## src/rtl/dmem_arbiter.sv

```systemverilog
// Two-port data-memory arbiter: CPU priority, DMA starvation guard and DMA burst lock.
// Grants and the memory mux are combinational; load data and rvalids are registered.
module dmem_arbiter #(
    parameter int unsigned DATA_WIDTH   = 32,
    parameter int unsigned ADDR_WIDTH   = 32,
    parameter int unsigned STARVE_LIMIT = 4
) (
    input  logic                  clk,
    input  logic                  rst_n,
    input  logic                  cpu_req,
    input  logic                  cpu_we,
    input  logic [2:0]            cpu_funct3,
    input  logic [ADDR_WIDTH-1:0] cpu_addr,
    input  logic [DATA_WIDTH-1:0] cpu_wdata,
    output logic                  cpu_gnt,
    output logic                  cpu_stall,
    output logic                  cpu_rvalid,
    input  logic                  dma_req,
    input  logic                  dma_we,
    input  logic [2:0]            dma_funct3,
    input  logic [ADDR_WIDTH-1:0] dma_addr,
    input  logic [DATA_WIDTH-1:0] dma_wdata,
    input  logic                  dma_lock,
    output logic                  dma_gnt,
    output logic                  dma_rvalid,
    output logic [DATA_WIDTH-1:0] rdata,
    output logic                  mem_wr_en,
    output logic [2:0]            mem_funct3,
    output logic [ADDR_WIDTH-1:0] mem_addr,
    output logic [DATA_WIDTH-1:0] mem_wr_data,
    input  logic [DATA_WIDTH-1:0] mem_rd_data
);

    localparam int unsigned CNT_W = $clog2(STARVE_LIMIT + 1);
    localparam logic [CNT_W-1:0] CNT_MAX = CNT_W'(STARVE_LIMIT);

    typedef enum logic {
        ARB  = 1'b0,
        LOCK = 1'b1
    } state_t;

    state_t           state_q, state_d;
    logic [CNT_W-1:0] starve_q, starve_d;

    // State and starvation counter
    always_ff @(posedge clk or negedge rst_n) begin
        if (!rst_n) begin
            state_q  <= ARB;
            starve_q <= '0;
        end else begin
            state_q  <= state_d;
            starve_q <= starve_d;
        end
    end

    // Grant decision, next state and starvation count
    always_comb begin
        state_d  = state_q;
        starve_d = starve_q;
        cpu_gnt  = 1'b0;
        dma_gnt  = 1'b0;
        case (state_q)
            ARB: begin
                if (dma_req && (starve_q == CNT_MAX)) begin
                    dma_gnt = 1'b1;
                end else if (cpu_req) begin
                    cpu_gnt = 1'b1;
                end else if (dma_req) begin
                    dma_gnt = 1'b1;
                end
                if (dma_gnt && dma_lock) begin
                    state_d = LOCK;
                end
            end
            LOCK: begin
                dma_gnt = dma_req;
                if (!dma_req || !dma_lock) begin
                    state_d = ARB;
                end
            end
            default: state_d = ARB;
        endcase
        // Saturating count of denied DMA cycles; only accrues during arbitration
        if (dma_gnt || !dma_req) begin
            starve_d = '0;
        end else if ((state_q == ARB) && (starve_q != CNT_MAX)) begin
            starve_d = starve_q + CNT_W'(1);
        end
    end

    assign cpu_stall   = cpu_req & ~cpu_gnt;
    assign mem_wr_en   = rst_n & ((cpu_gnt & cpu_we) | (dma_gnt & dma_we));
    assign mem_funct3  = dma_gnt ? dma_funct3 : cpu_funct3;
    assign mem_addr    = dma_gnt ? dma_addr   : cpu_addr;
    assign mem_wr_data = dma_gnt ? dma_wdata  : cpu_wdata;

    // Registered load return; rdata keeps its value when no load completes
    always_ff @(posedge clk or negedge rst_n) begin
        if (!rst_n) begin
            cpu_rvalid <= 1'b0;
            dma_rvalid <= 1'b0;
            rdata      <= '0;
        end else begin
            cpu_rvalid <= cpu_gnt & ~cpu_we;
            dma_rvalid <= dma_gnt & ~dma_we;
            if ((cpu_gnt & ~cpu_we) | (dma_gnt & ~dma_we)) begin
                rdata <= mem_rd_data;
            end
        end
    end

endmodule
```

## config.mk

```make
export PLATFORM = asap7
export DESIGN_NAME = dmem_arbiter
export DESIGN_NICKNAME = d
export VERILOG_FILES = /design/src/rtl/dmem_arbiter.sv
export SDC_FILE = /design/constraint.sdc
export NUM_CORES = 1
export LEC_CHECK = 0
export ABC_AREA = 0
export BUFFER_PORTS_ARGS = -buffer_cell BUFx3_ASAP7_75t_R
export CAP_MARGIN = 20
export CORE_UTILIZATION = 37
export CORNER = BC
export DETAILED_ROUTE_END_ITERATION = 10
export PLACE_DENSITY = 0.78
export REMOVE_ABC_BUFFERS = 1
export SLEW_MARGIN = 20
export SYNTH_ARGS = -nofsm -noshare
export SYNTH_HDL_FRONTEND = slang
export SYNTH_SLANG_ARGS = --single-unit
export TNS_END_PERCENT = 100
```

## constraint.sdc

```tcl
# times in ps, capacitances in fF
create_clock -name clk -period 170 [get_ports clk]
set_input_delay 25.5 -clock clk [delete_from_list [all_inputs] [get_ports clk]]
set_output_delay 25.5 -clock clk [all_outputs]
set_load 2 [all_outputs]
```

=== Word-level counts from Yosys, hierarchy flattened ===
Cells that the tools add are included.

* Bits of input ports: 173
* Memory bits (read-only): 0
* Flip-flop bits (word level): 38
* Memories kept: 0
* RAM bits: 0
* Bits in latches: 0

* Reductions and logical operators: 8
* Add/sub/neg operators: 1
* Divide/modulo/power cells: 0
* Mux-type cells: 16
* Shift operators: 0
* Bitwise gates (word level): 12
* $lt $le $gt $ge: 0
* Multiply operators: 0
* Eq/ne operators: 2

{| class="wikitable"
|+ Operators by type and width
! cell !! number
|-
| 2-to-1 mux 32 bit || 2
|-
| 2-to-1 mux 1 bit || 9
|-
| 2-to-1 mux 3 bit || 3
|-
| bitwise AND 1 bit || 6
|-
| inverter 1 bit || 4
|-
| case mux 1 bit (2 select lines) || 2
|-
| adder 3 x 1 -> 3 bit (second input constant) || 1
|-
| equality test 3 bit (second input constant) || 1
|-
| logical AND 1 bit || 3
|-
| != test 3 bit (second input constant) || 1
|-
| zero test 1 bit || 2
|-
| logical OR 1 bit || 2
|-
| OR 1 bit || 2
|-
| nonzero test 2 bit || 1
|}

=== Depth between registers and ports, before layout ===
Gate-level depths: netlist (run 1).

* Word-level depth: 8
* Mapped depth: 6
* Mapped depth without buffers: 5

=== Worst setup path after synthesis (run 1) ===
Ideal clock, no wire load.

* Path type: register -> output
* From: register starve_q[0]
* To: output mem_addr[25]
* Path buffers: 2
* Cell stages (with the launch flop): 7
* Arrival: 171.2 ps
* Setup slack: -26.7 ps
* Cells stage by stage: DFFASRHQNx1 AND2x4 AO21x2 NAND2x1 BUFx3 BUFx2 AO21x1

* Cells in the longest elaborated chain, start to end: 6

{| class="wikitable"
|+ Ends and longest elaborated chain
! item !! line !! RTL
|-
| from (decl) || 43 || <nowiki>logic [CNT_W-1:0] starve_q, starve_d;</nowiki>
|-
| from (signal assigned) || 52 || <nowiki>starve_q <= starve_d;</nowiki>
|-
| equality test 3 bit || 64 || <nowiki>if (dma_req && (starve_q == CNT_MAX)) begin</nowiki>
|-
| logical AND 1 bit || 64 ||
|-
| 2-to-1 mux 1 bit || 64 ||
|-
| 2-to-1 mux 1 bit || 62 || <nowiki>case (state_q)</nowiki>
|-
| case mux 1 bit (2 select lines) || 62 ||
|-
| 2-to-1 mux 32 bit || 94 || <nowiki>assign mem_addr = dma_gnt ? dma_addr : cpu_addr;</nowiki>
|-
| to (decl) || 29 || <nowiki>output logic [ADDR_WIDTH-1:0] mem_addr,</nowiki>
|}

Every way passes these cells. The select of a mux whose other input is x is not followed.

=== Worst setup path after layout (run 1) ===
* From: register starve_q[0]
* To: output mem_wr_data[14]

* Cells in the longest elaborated chain, start to end: 6

{| class="wikitable"
|+ Ends and longest elaborated chain
! item !! line !! RTL
|-
| equality test 3 bit || 64 ||
|-
| logical AND 1 bit || 64 ||
|-
| 2-to-1 mux 1 bit || 64 ||
|-
| 2-to-1 mux 1 bit || 62 ||
|-
| case mux 1 bit (2 select lines) || 62 ||
|-
| 2-to-1 mux 32 bit || 95 || <nowiki>assign mem_wr_data = dma_gnt ? dma_wdata : cpu_wdata;</nowiki>
|-
| to (decl) || 30 || <nowiki>output logic [DATA_WIDTH-1:0] mem_wr_data,</nowiki>
|}

Every way passes these cells. The select of a mux whose other input is x is not followed.

==> results of run 1 <==
## cells by family (layout without fill, tap and decap cells)
kind of cell / Yosys count / count (layout) / share of synthesized area (%)
compound gates: 136 / 136 / 35.6
simple gates: 80 / 80 / 17.3
buf+inv: 75 / 387 / 11.4
xor+xnor: 1 / 1 / 0.392
flops: 38 / 38 / 35.2
other cells: 1 / 38 / 0.107
## state kept, by name (all words and copies together) (netlist names)
register / cells
state_q: 1
rdata: 32
starve_q: 3
dma_rvalid: 1
cpu_rvalid: 1
## worst reg2reg max path: cells and delay by family, from the launching register on
family | cells | stage delay, ps
compound gates | 3 | 84
buf+inv | 4 | 69
flops | 1 | 49
simple gates | 1 | 19
## worst max path at each step
stage / start / endpoint / slack, ps / depth (start not counted)
finish: starve_q[0] / mem_wr_data[14] / -70 / 6
global route: starve_q[0] / mem_addr[1] / -76 / 6
CTS: starve_q[0] / mem_wr_data[14] / -68 / 6
detailed placement: starve_q[0] / mem_wr_data[3] / -26 / 6
global placement: starve_q[0] / mem_addr[13] / -22 / 6
floorplan: starve_q[0] / mem_addr[0] / -196 / 4
## layout make-up
| type | count | area share, % |
|---|---|---|
| Clock buffer | 6 | 0.737 |
| Sequential cell | 38 | 19.7 |
| Tap cell | 76 | 3.03 |
| Clock inverter | 2 | 0.199 |
| Tie cell | 38 | 2.27 |
| Multi-Input combinational cell | 217 | 29.9 |
| Inverter | 40 | 2.47 |
| Timing Repair Buffer | 339 | 41.7 |
## layout by cell type (no fill, tap or decap), drive strengths merged
cell / instances
AND3: 70
AO22: 30
DFFASRHQN: 38
AOI221: 2
XOR2: 1
INV: 42
BUF: 345
OA21: 30
AND2: 5
OAI21: 1
AO31: 1
AO32: 2
AND4: 1
OR3: 1
AO21: 70
TIEHI: 38
NAND2: 3
## routing by layer
layer	GRT usage, %	share of wire [%]	up-vias
M1	-	-	1822
M2	21.9	27	2379
M3	23.5	45	468
M4	11.3	22	148
M5	3.53	6.0	0
M6	0	0	0
M7	0	0	-
## per-stage QoR
stage	cells	power [mW]	cell area, um2	util, %
6_report	756	1.23	73.1	68.1
5_1_grt	756	1.27	73.1	68.1
4_1_cts	754	1.23	72.9	67.8
3_5_place_dp	705	1.01	68.2	63.5
3_3_place_gp	705	1.01	68.2	63.5
2_1_floorplan	333	0.663	39.6	-
## report_power, final
| group | switching, mW | internal [mW] | leakage (nW) |
|---|---|---|---|
| Clock | 0.118 | 0.0729 | 0.468 |
| Combinational | 0.285 | 0.419 | 37.4 |
| Sequential | 0.0159 | 0.323 | 4.30 |
## timing repair
action | CTS | global route
resized for setup | 22 | 2
pin swaps | 24 | 15
hold buffers | 33 | 0
setup buffers | 7 | 3
endpoints found under the hold margin | 33 | 0
setup endpoints to repair | 103 | 104
gates cloned | 2 | 0
==> impl_metrics.env, run 1 <==
export IMPL_ys_seq_elements=38
export IMPL_fin_worst_skew_ps=3.57
export IMPL_post_place_ws_ps=-25.6
export IMPL_ys_flop_type="DFFASRHQNx1"
export IMPL_drt_total_wl_um=1600
export IMPL_cts_buffers_inserted=5
export IMPL_drv_slew=0
export IMPL_fillers=579
export IMPL_num_rows=38
export IMPL_dp_hpwl_um=1290
export IMPL_holdPathStages=2
export IMPL_wl_per_cell_um=2.12
export IMPL_wl_m3_um=720
export IMPL_cp_slowest_cell="DFFASRHQNx1"
export IMPL_crit_type="flip-flop to primary output"
export IMPL_rsz0062_at_grt="yes"
export IMPL_vias_per_cell=6.37
export IMPL_power_leakage_nw=42.2
export IMPL_powerDensity_mw_per_mm2=16900
export IMPL_grt_use_total_pct=12.2
export IMPL_cp_slowest_stage_delay_ps=49
export IMPL_die_h_um=12.5
export IMPL_cts_tree="built"
export IMPL_ant_nets=0
export IMPL_crit_chain="AND2x4 > AO21x2 > NAND2x2 > BUFx6f > AO21x1 > BUFx3"
export IMPL_clk_pin_slew_ps=27
export IMPL_netlist_area_um2=40.9
export IMPL_multi_input_area_um2=21.9
export IMPL_hold_path_startpoint="dma_req"
export IMPL_violations="setup timing"
export IMPL_route_detailed_drc=0
export IMPL_rrSetupSlack_ps=-55
export IMPL_cp_start_kind="flip-flop"
export IMPL_ctsRootBufferMaster="BUFx2"
export IMPL_avgSynthCellArea_um2=0.124
export IMPL_initial_core_util_pct=38.0
export IMPL_vdd_drop_max_mv=8.12
export IMPL_grt_max_degree=42
export IMPL_synth_commonest_cells="AND3x1 (70), AO21x1 (69), INVx1 (39)"
export IMPL_r2r_start="starve_q[0]"
export IMPL_status="finished, violations left"
export IMPL_gp_congestion=0.627
export IMPL_vias=4817
export IMPL_cp_max_fo=24
export IMPL_maxCapViolCount=0
export IMPL_grt_remaining_overflow=0
export IMPL_clock_latency_ps=39
export IMPL_finalHoldViolCount=0
export IMPL_min_path_type="input port to flip-flop"
export IMPL_core_um2=107
export IMPL_synth_top_area_share_pct=35.2
export IMPL_io_pins=278
export IMPL_ctsHtreeMaxLevel=2
export IMPL_yosys_top_cells_area="DFFASRHQNx1 (35%), AND3x1 (15%), AO21x1 (15%)"
export IMPL_die_x_um=12.5
export IMPL_dr_first_iter_drc_count=92
export IMPL_fin_crit_ps=240
export IMPL_wl_m2_um=435
export IMPL_cts_buffer_depth=2
export IMPL_slew_headroom_pct=73.1
export IMPL_hold_slack_ps=2.75
export IMPL_synthArstFlopShare_pct=100
export IMPL_r2r_end="rdata[24]"
export IMPL_crit_family="flip-flops"
export IMPL_ys_types=24
export IMPL_worstMarginPinSlew_ps=86.1
export IMPL_synthToLayoutAreaGrowth_pct=78.9
export IMPL_grt_pass1_vias=4852
export IMPL_fin_nets=852
export IMPL_ys_seq_area_share_pct=35.2
export IMPL_fmax_mhz=4170
export IMPL_min_to="state_q"
export IMPL_yosysTopAreaCell="DFFASRHQNx1"
export IMPL_clock_sinks=38
export IMPL_antennaDiodeCount=0
export IMPL_setup_tns_ps=-6263
export IMPL_wl_m4_um=348
export IMPL_numPortBuffers=277
export IMPL_synthCells=331
export IMPL_critPathBufInv=2
export IMPL_finalSetupViolCount=103
export IMPL_min_period_over_period_pct=141
export IMPL_critPathArrivalTime_ps=214
export IMPL_setup_ws_ps=-70.0
export IMPL_drive_gt1_share_pct=61.3
export IMPL_firstDrtPassIters=4
export IMPL_ff2ff_path_depth=8
export IMPL_yosys_warnings=1
export IMPL_grt_pass1_wl_um=2400
export IMPL_critPathRequiredTime_ps=145
export IMPL_crit_path_end_kind="primary output"
export IMPL_yosysMostFrequentCell="AND3x1"
export IMPL_dieArea_um2=157
export IMPL_seq_area_um2=14.4
Note: power is estimated with default switching activity, not from simulation.
==> run 2: changes to the inputs <==
--- a/config.mk
+++ b/config.mk
@@ -8,13 +8,14 @@
 export ABC_AREA = 0
 export BUFFER_PORTS_ARGS = -buffer_cell BUFx3_ASAP7_75t_R
 export CAP_MARGIN = 20
+export CORE_MARGIN = 1
 export CORE_UTILIZATION = 37
 export CORNER = BC
 export DETAILED_ROUTE_END_ITERATION = 10
 export PLACE_DENSITY = 0.78
+export RECOVER_POWER = 25
 export REMOVE_ABC_BUFFERS = 1
 export SLEW_MARGIN = 20
 export SYNTH_ARGS = -nofsm -noshare
 export SYNTH_HDL_FRONTEND = slang
 export SYNTH_SLANG_ARGS = --single-unit
-export TNS_END_PERCENT = 100
==> run 2 against run 1 <==
The flow still finishes with violations (setup timing); sequential share of layout area about the same; register-to-register slack about the same; power about the same; hold slack got worse by 0.082 ps; via count decreased by 0.10%; critical endpoint unchanged.
==> impl_metrics.env, run 2 (same netlist as run 1, synthesis figures left out) <==
export IMPL_ctsHtreeMaxLevel=2
export IMPL_grt_pass1_vias=4852
export IMPL_critPathArrivalTime_ps=214
export IMPL_rsz0062_at_grt="yes"
export IMPL_r2r_end="rdata[9]"
export IMPL_dp_hpwl_um=1290
export IMPL_grt_max_degree=42
export IMPL_hold_path_startpoint="dma_req"
export IMPL_ant_nets=0
export IMPL_fin_crit_ps=240
export IMPL_layout_commonest_cell="BUFx3"
export IMPL_cp_depth=6
export IMPL_setup_tns_ps=-6262
export IMPL_gp_congestion=0.627
export IMPL_r2r_start="starve_q[0]"
export IMPL_slew_headroom_pct=60.7
export IMPL_design_area_um2=73.1
export IMPL_critPathRequiredTime_ps=145
export IMPL_status="finished, violations left"
export IMPL_violations="setup timing"
export IMPL_hold_slack_ps=2.66
export IMPL_drive_gt1_share_pct=61.3
export IMPL_cts_buffer_depth=2
export IMPL_fillers=580
export IMPL_grt_pass1_wl_um=2400
export IMPL_drt_total_wl_um=1600
export IMPL_clock_latency_ps=39
export IMPL_min_path_type="input port to flip-flop"
export IMPL_clk_pin_slew_ps=27
export IMPL_cp_slowest_stage_delay_ps=49
export IMPL_grt_remaining_overflow=0
export IMPL_power_leakage_nw=42.1
export IMPL_numPortBuffers=277
export IMPL_initial_core_util_pct=38.0
export IMPL_setup_ws_ps=-69.7
export IMPL_holdPathStages=2
export IMPL_fin_worst_skew_ps=3.58
export IMPL_clock_sinks=38
export IMPL_cp_endpoint="mem_wr_data[14]"
export IMPL_die_x_um=12.5
export IMPL_cp_startpoint="starve_q[0]"
export IMPL_vdd_drop_max_mv=8.12
export IMPL_critPathBufInv=2
export IMPL_dpl_instance_area_um2=68.2
export IMPL_cp_max_fo=24
export IMPL_powerDensity_mw_per_mm2=16900
export IMPL_dieArea_um2=157
export IMPL_layout_common_cells="BUFx3 (285), AND3x1 (70), AO21x1 (69)"
export IMPL_crit_type="flip-flop to primary output"
export IMPL_largest_reg_flops=32
export IMPL_dr_first_iter_drc_count=94
export IMPL_crit_path_end_kind="primary output"
export IMPL_ff2ff_path_depth=8
export IMPL_rrSetupSlack_ps=-55
export IMPL_vias=4812
export IMPL_post_place_ws_ps=-25.6
export IMPL_worstMarginPinSlew_ps=126
export IMPL_core_um2=107
export IMPL_io_pins=278
export IMPL_top_register="rdata"
export IMPL_fmax_mhz=4170
export IMPL_firstDrtPassIters=4
export IMPL_cts_tree="built"
export IMPL_antennaDiodeCount=0
export IMPL_cp_start_kind="flip-flop"
export IMPL_die_h_um=12.5
export IMPL_finalHoldViolCount=0
export IMPL_vias_per_cell=6.37
export IMPL_min_period_over_period_pct=141
export IMPL_num_rows=38
export IMPL_crit_family="flip-flops"
export IMPL_ctsRootBufferMaster="BUFx2"
export IMPL_cp_slowest_cell="DFFASRHQNx1"
export IMPL_cts_buffers_inserted=5
export IMPL_largest_registers="rdata (32), starve_q (3)"
export IMPL_drv_slew=0
export IMPL_wl_per_cell_um=2.12
export IMPL_maxCapViolCount=0
export IMPL_finalSetupViolCount=103
export IMPL_route_detailed_drc=0
export IMPL_grt_use_total_pct=12.2
export IMPL_crit_chain="AND2x4 > AO21x2 > NAND2x2 > BUFx6f > AO21x1 > BUFx3"
export IMPL_fin_nets=852
export IMPL_synthToLayoutAreaGrowth_pct=78.9
run 2: per-stage QoR:
stage	cells	power, mW	utilization, %
detailed placement	705	1.01	63.5
global route	756	1.27	68.0
CTS	754	1.23	67.8
global placement	705	1.01	63.5
finish	756	1.23	68.0
floorplan	333	0.663	-
run 2: metal layers:
metal / wire (um) / part of all wire [%] / track usage, % / up-vias
M4: 349 / 22 / 11.3 / 150
M3: 720 / 45 / 23.5 / 482
M1: - / - / - / 1822
M5: 97 / 6.1 / 3.53 / 0
M2: 433 / 27 / 21.9 / 2358
M6: 0 / 0 / 0 / 0
M7: 0 / 0 / 0 / -
run 2: where the power goes:
group	switching, mW	total (mW)	internal, mW
clock	0.118	0.191	0.0729
sequential	0.0159	0.339	0.323
combinational	0.285	0.703	0.418
run 2: what timing repair did:
action                     in CTS  in global routing
hold buffers                   33                  0
setup endpoints to repair     103                104
pin swaps                      24                 15
gates resized for setup        22                  2
cloned                          2                  0
setup buffers                   7                  3
hold endpoints to repair       33                  0
run 2: final cells by class:
cell class	instances	area, um2	share of cell area, %
sequential	38	14.4	19.7
multi-input combinational	217	21.9	30.0
clock buffer	6	0.539	0.738
timing repair buffer	339	30.4	41.6
clock inverter	2	0.146	0.199
tie	38	1.66	2.27
inverter	40	1.81	2.47
tap	76	2.22	3.03
run 2: worst min-delay path by stage:
stage,end,slack [ps]
after global routing,state_q,0.7
after CTS,state_q,2
after global placement,state_q,36
after detailed placement,state_q,36
final,state_q,3
after floorplan,cpu_rvalid,9
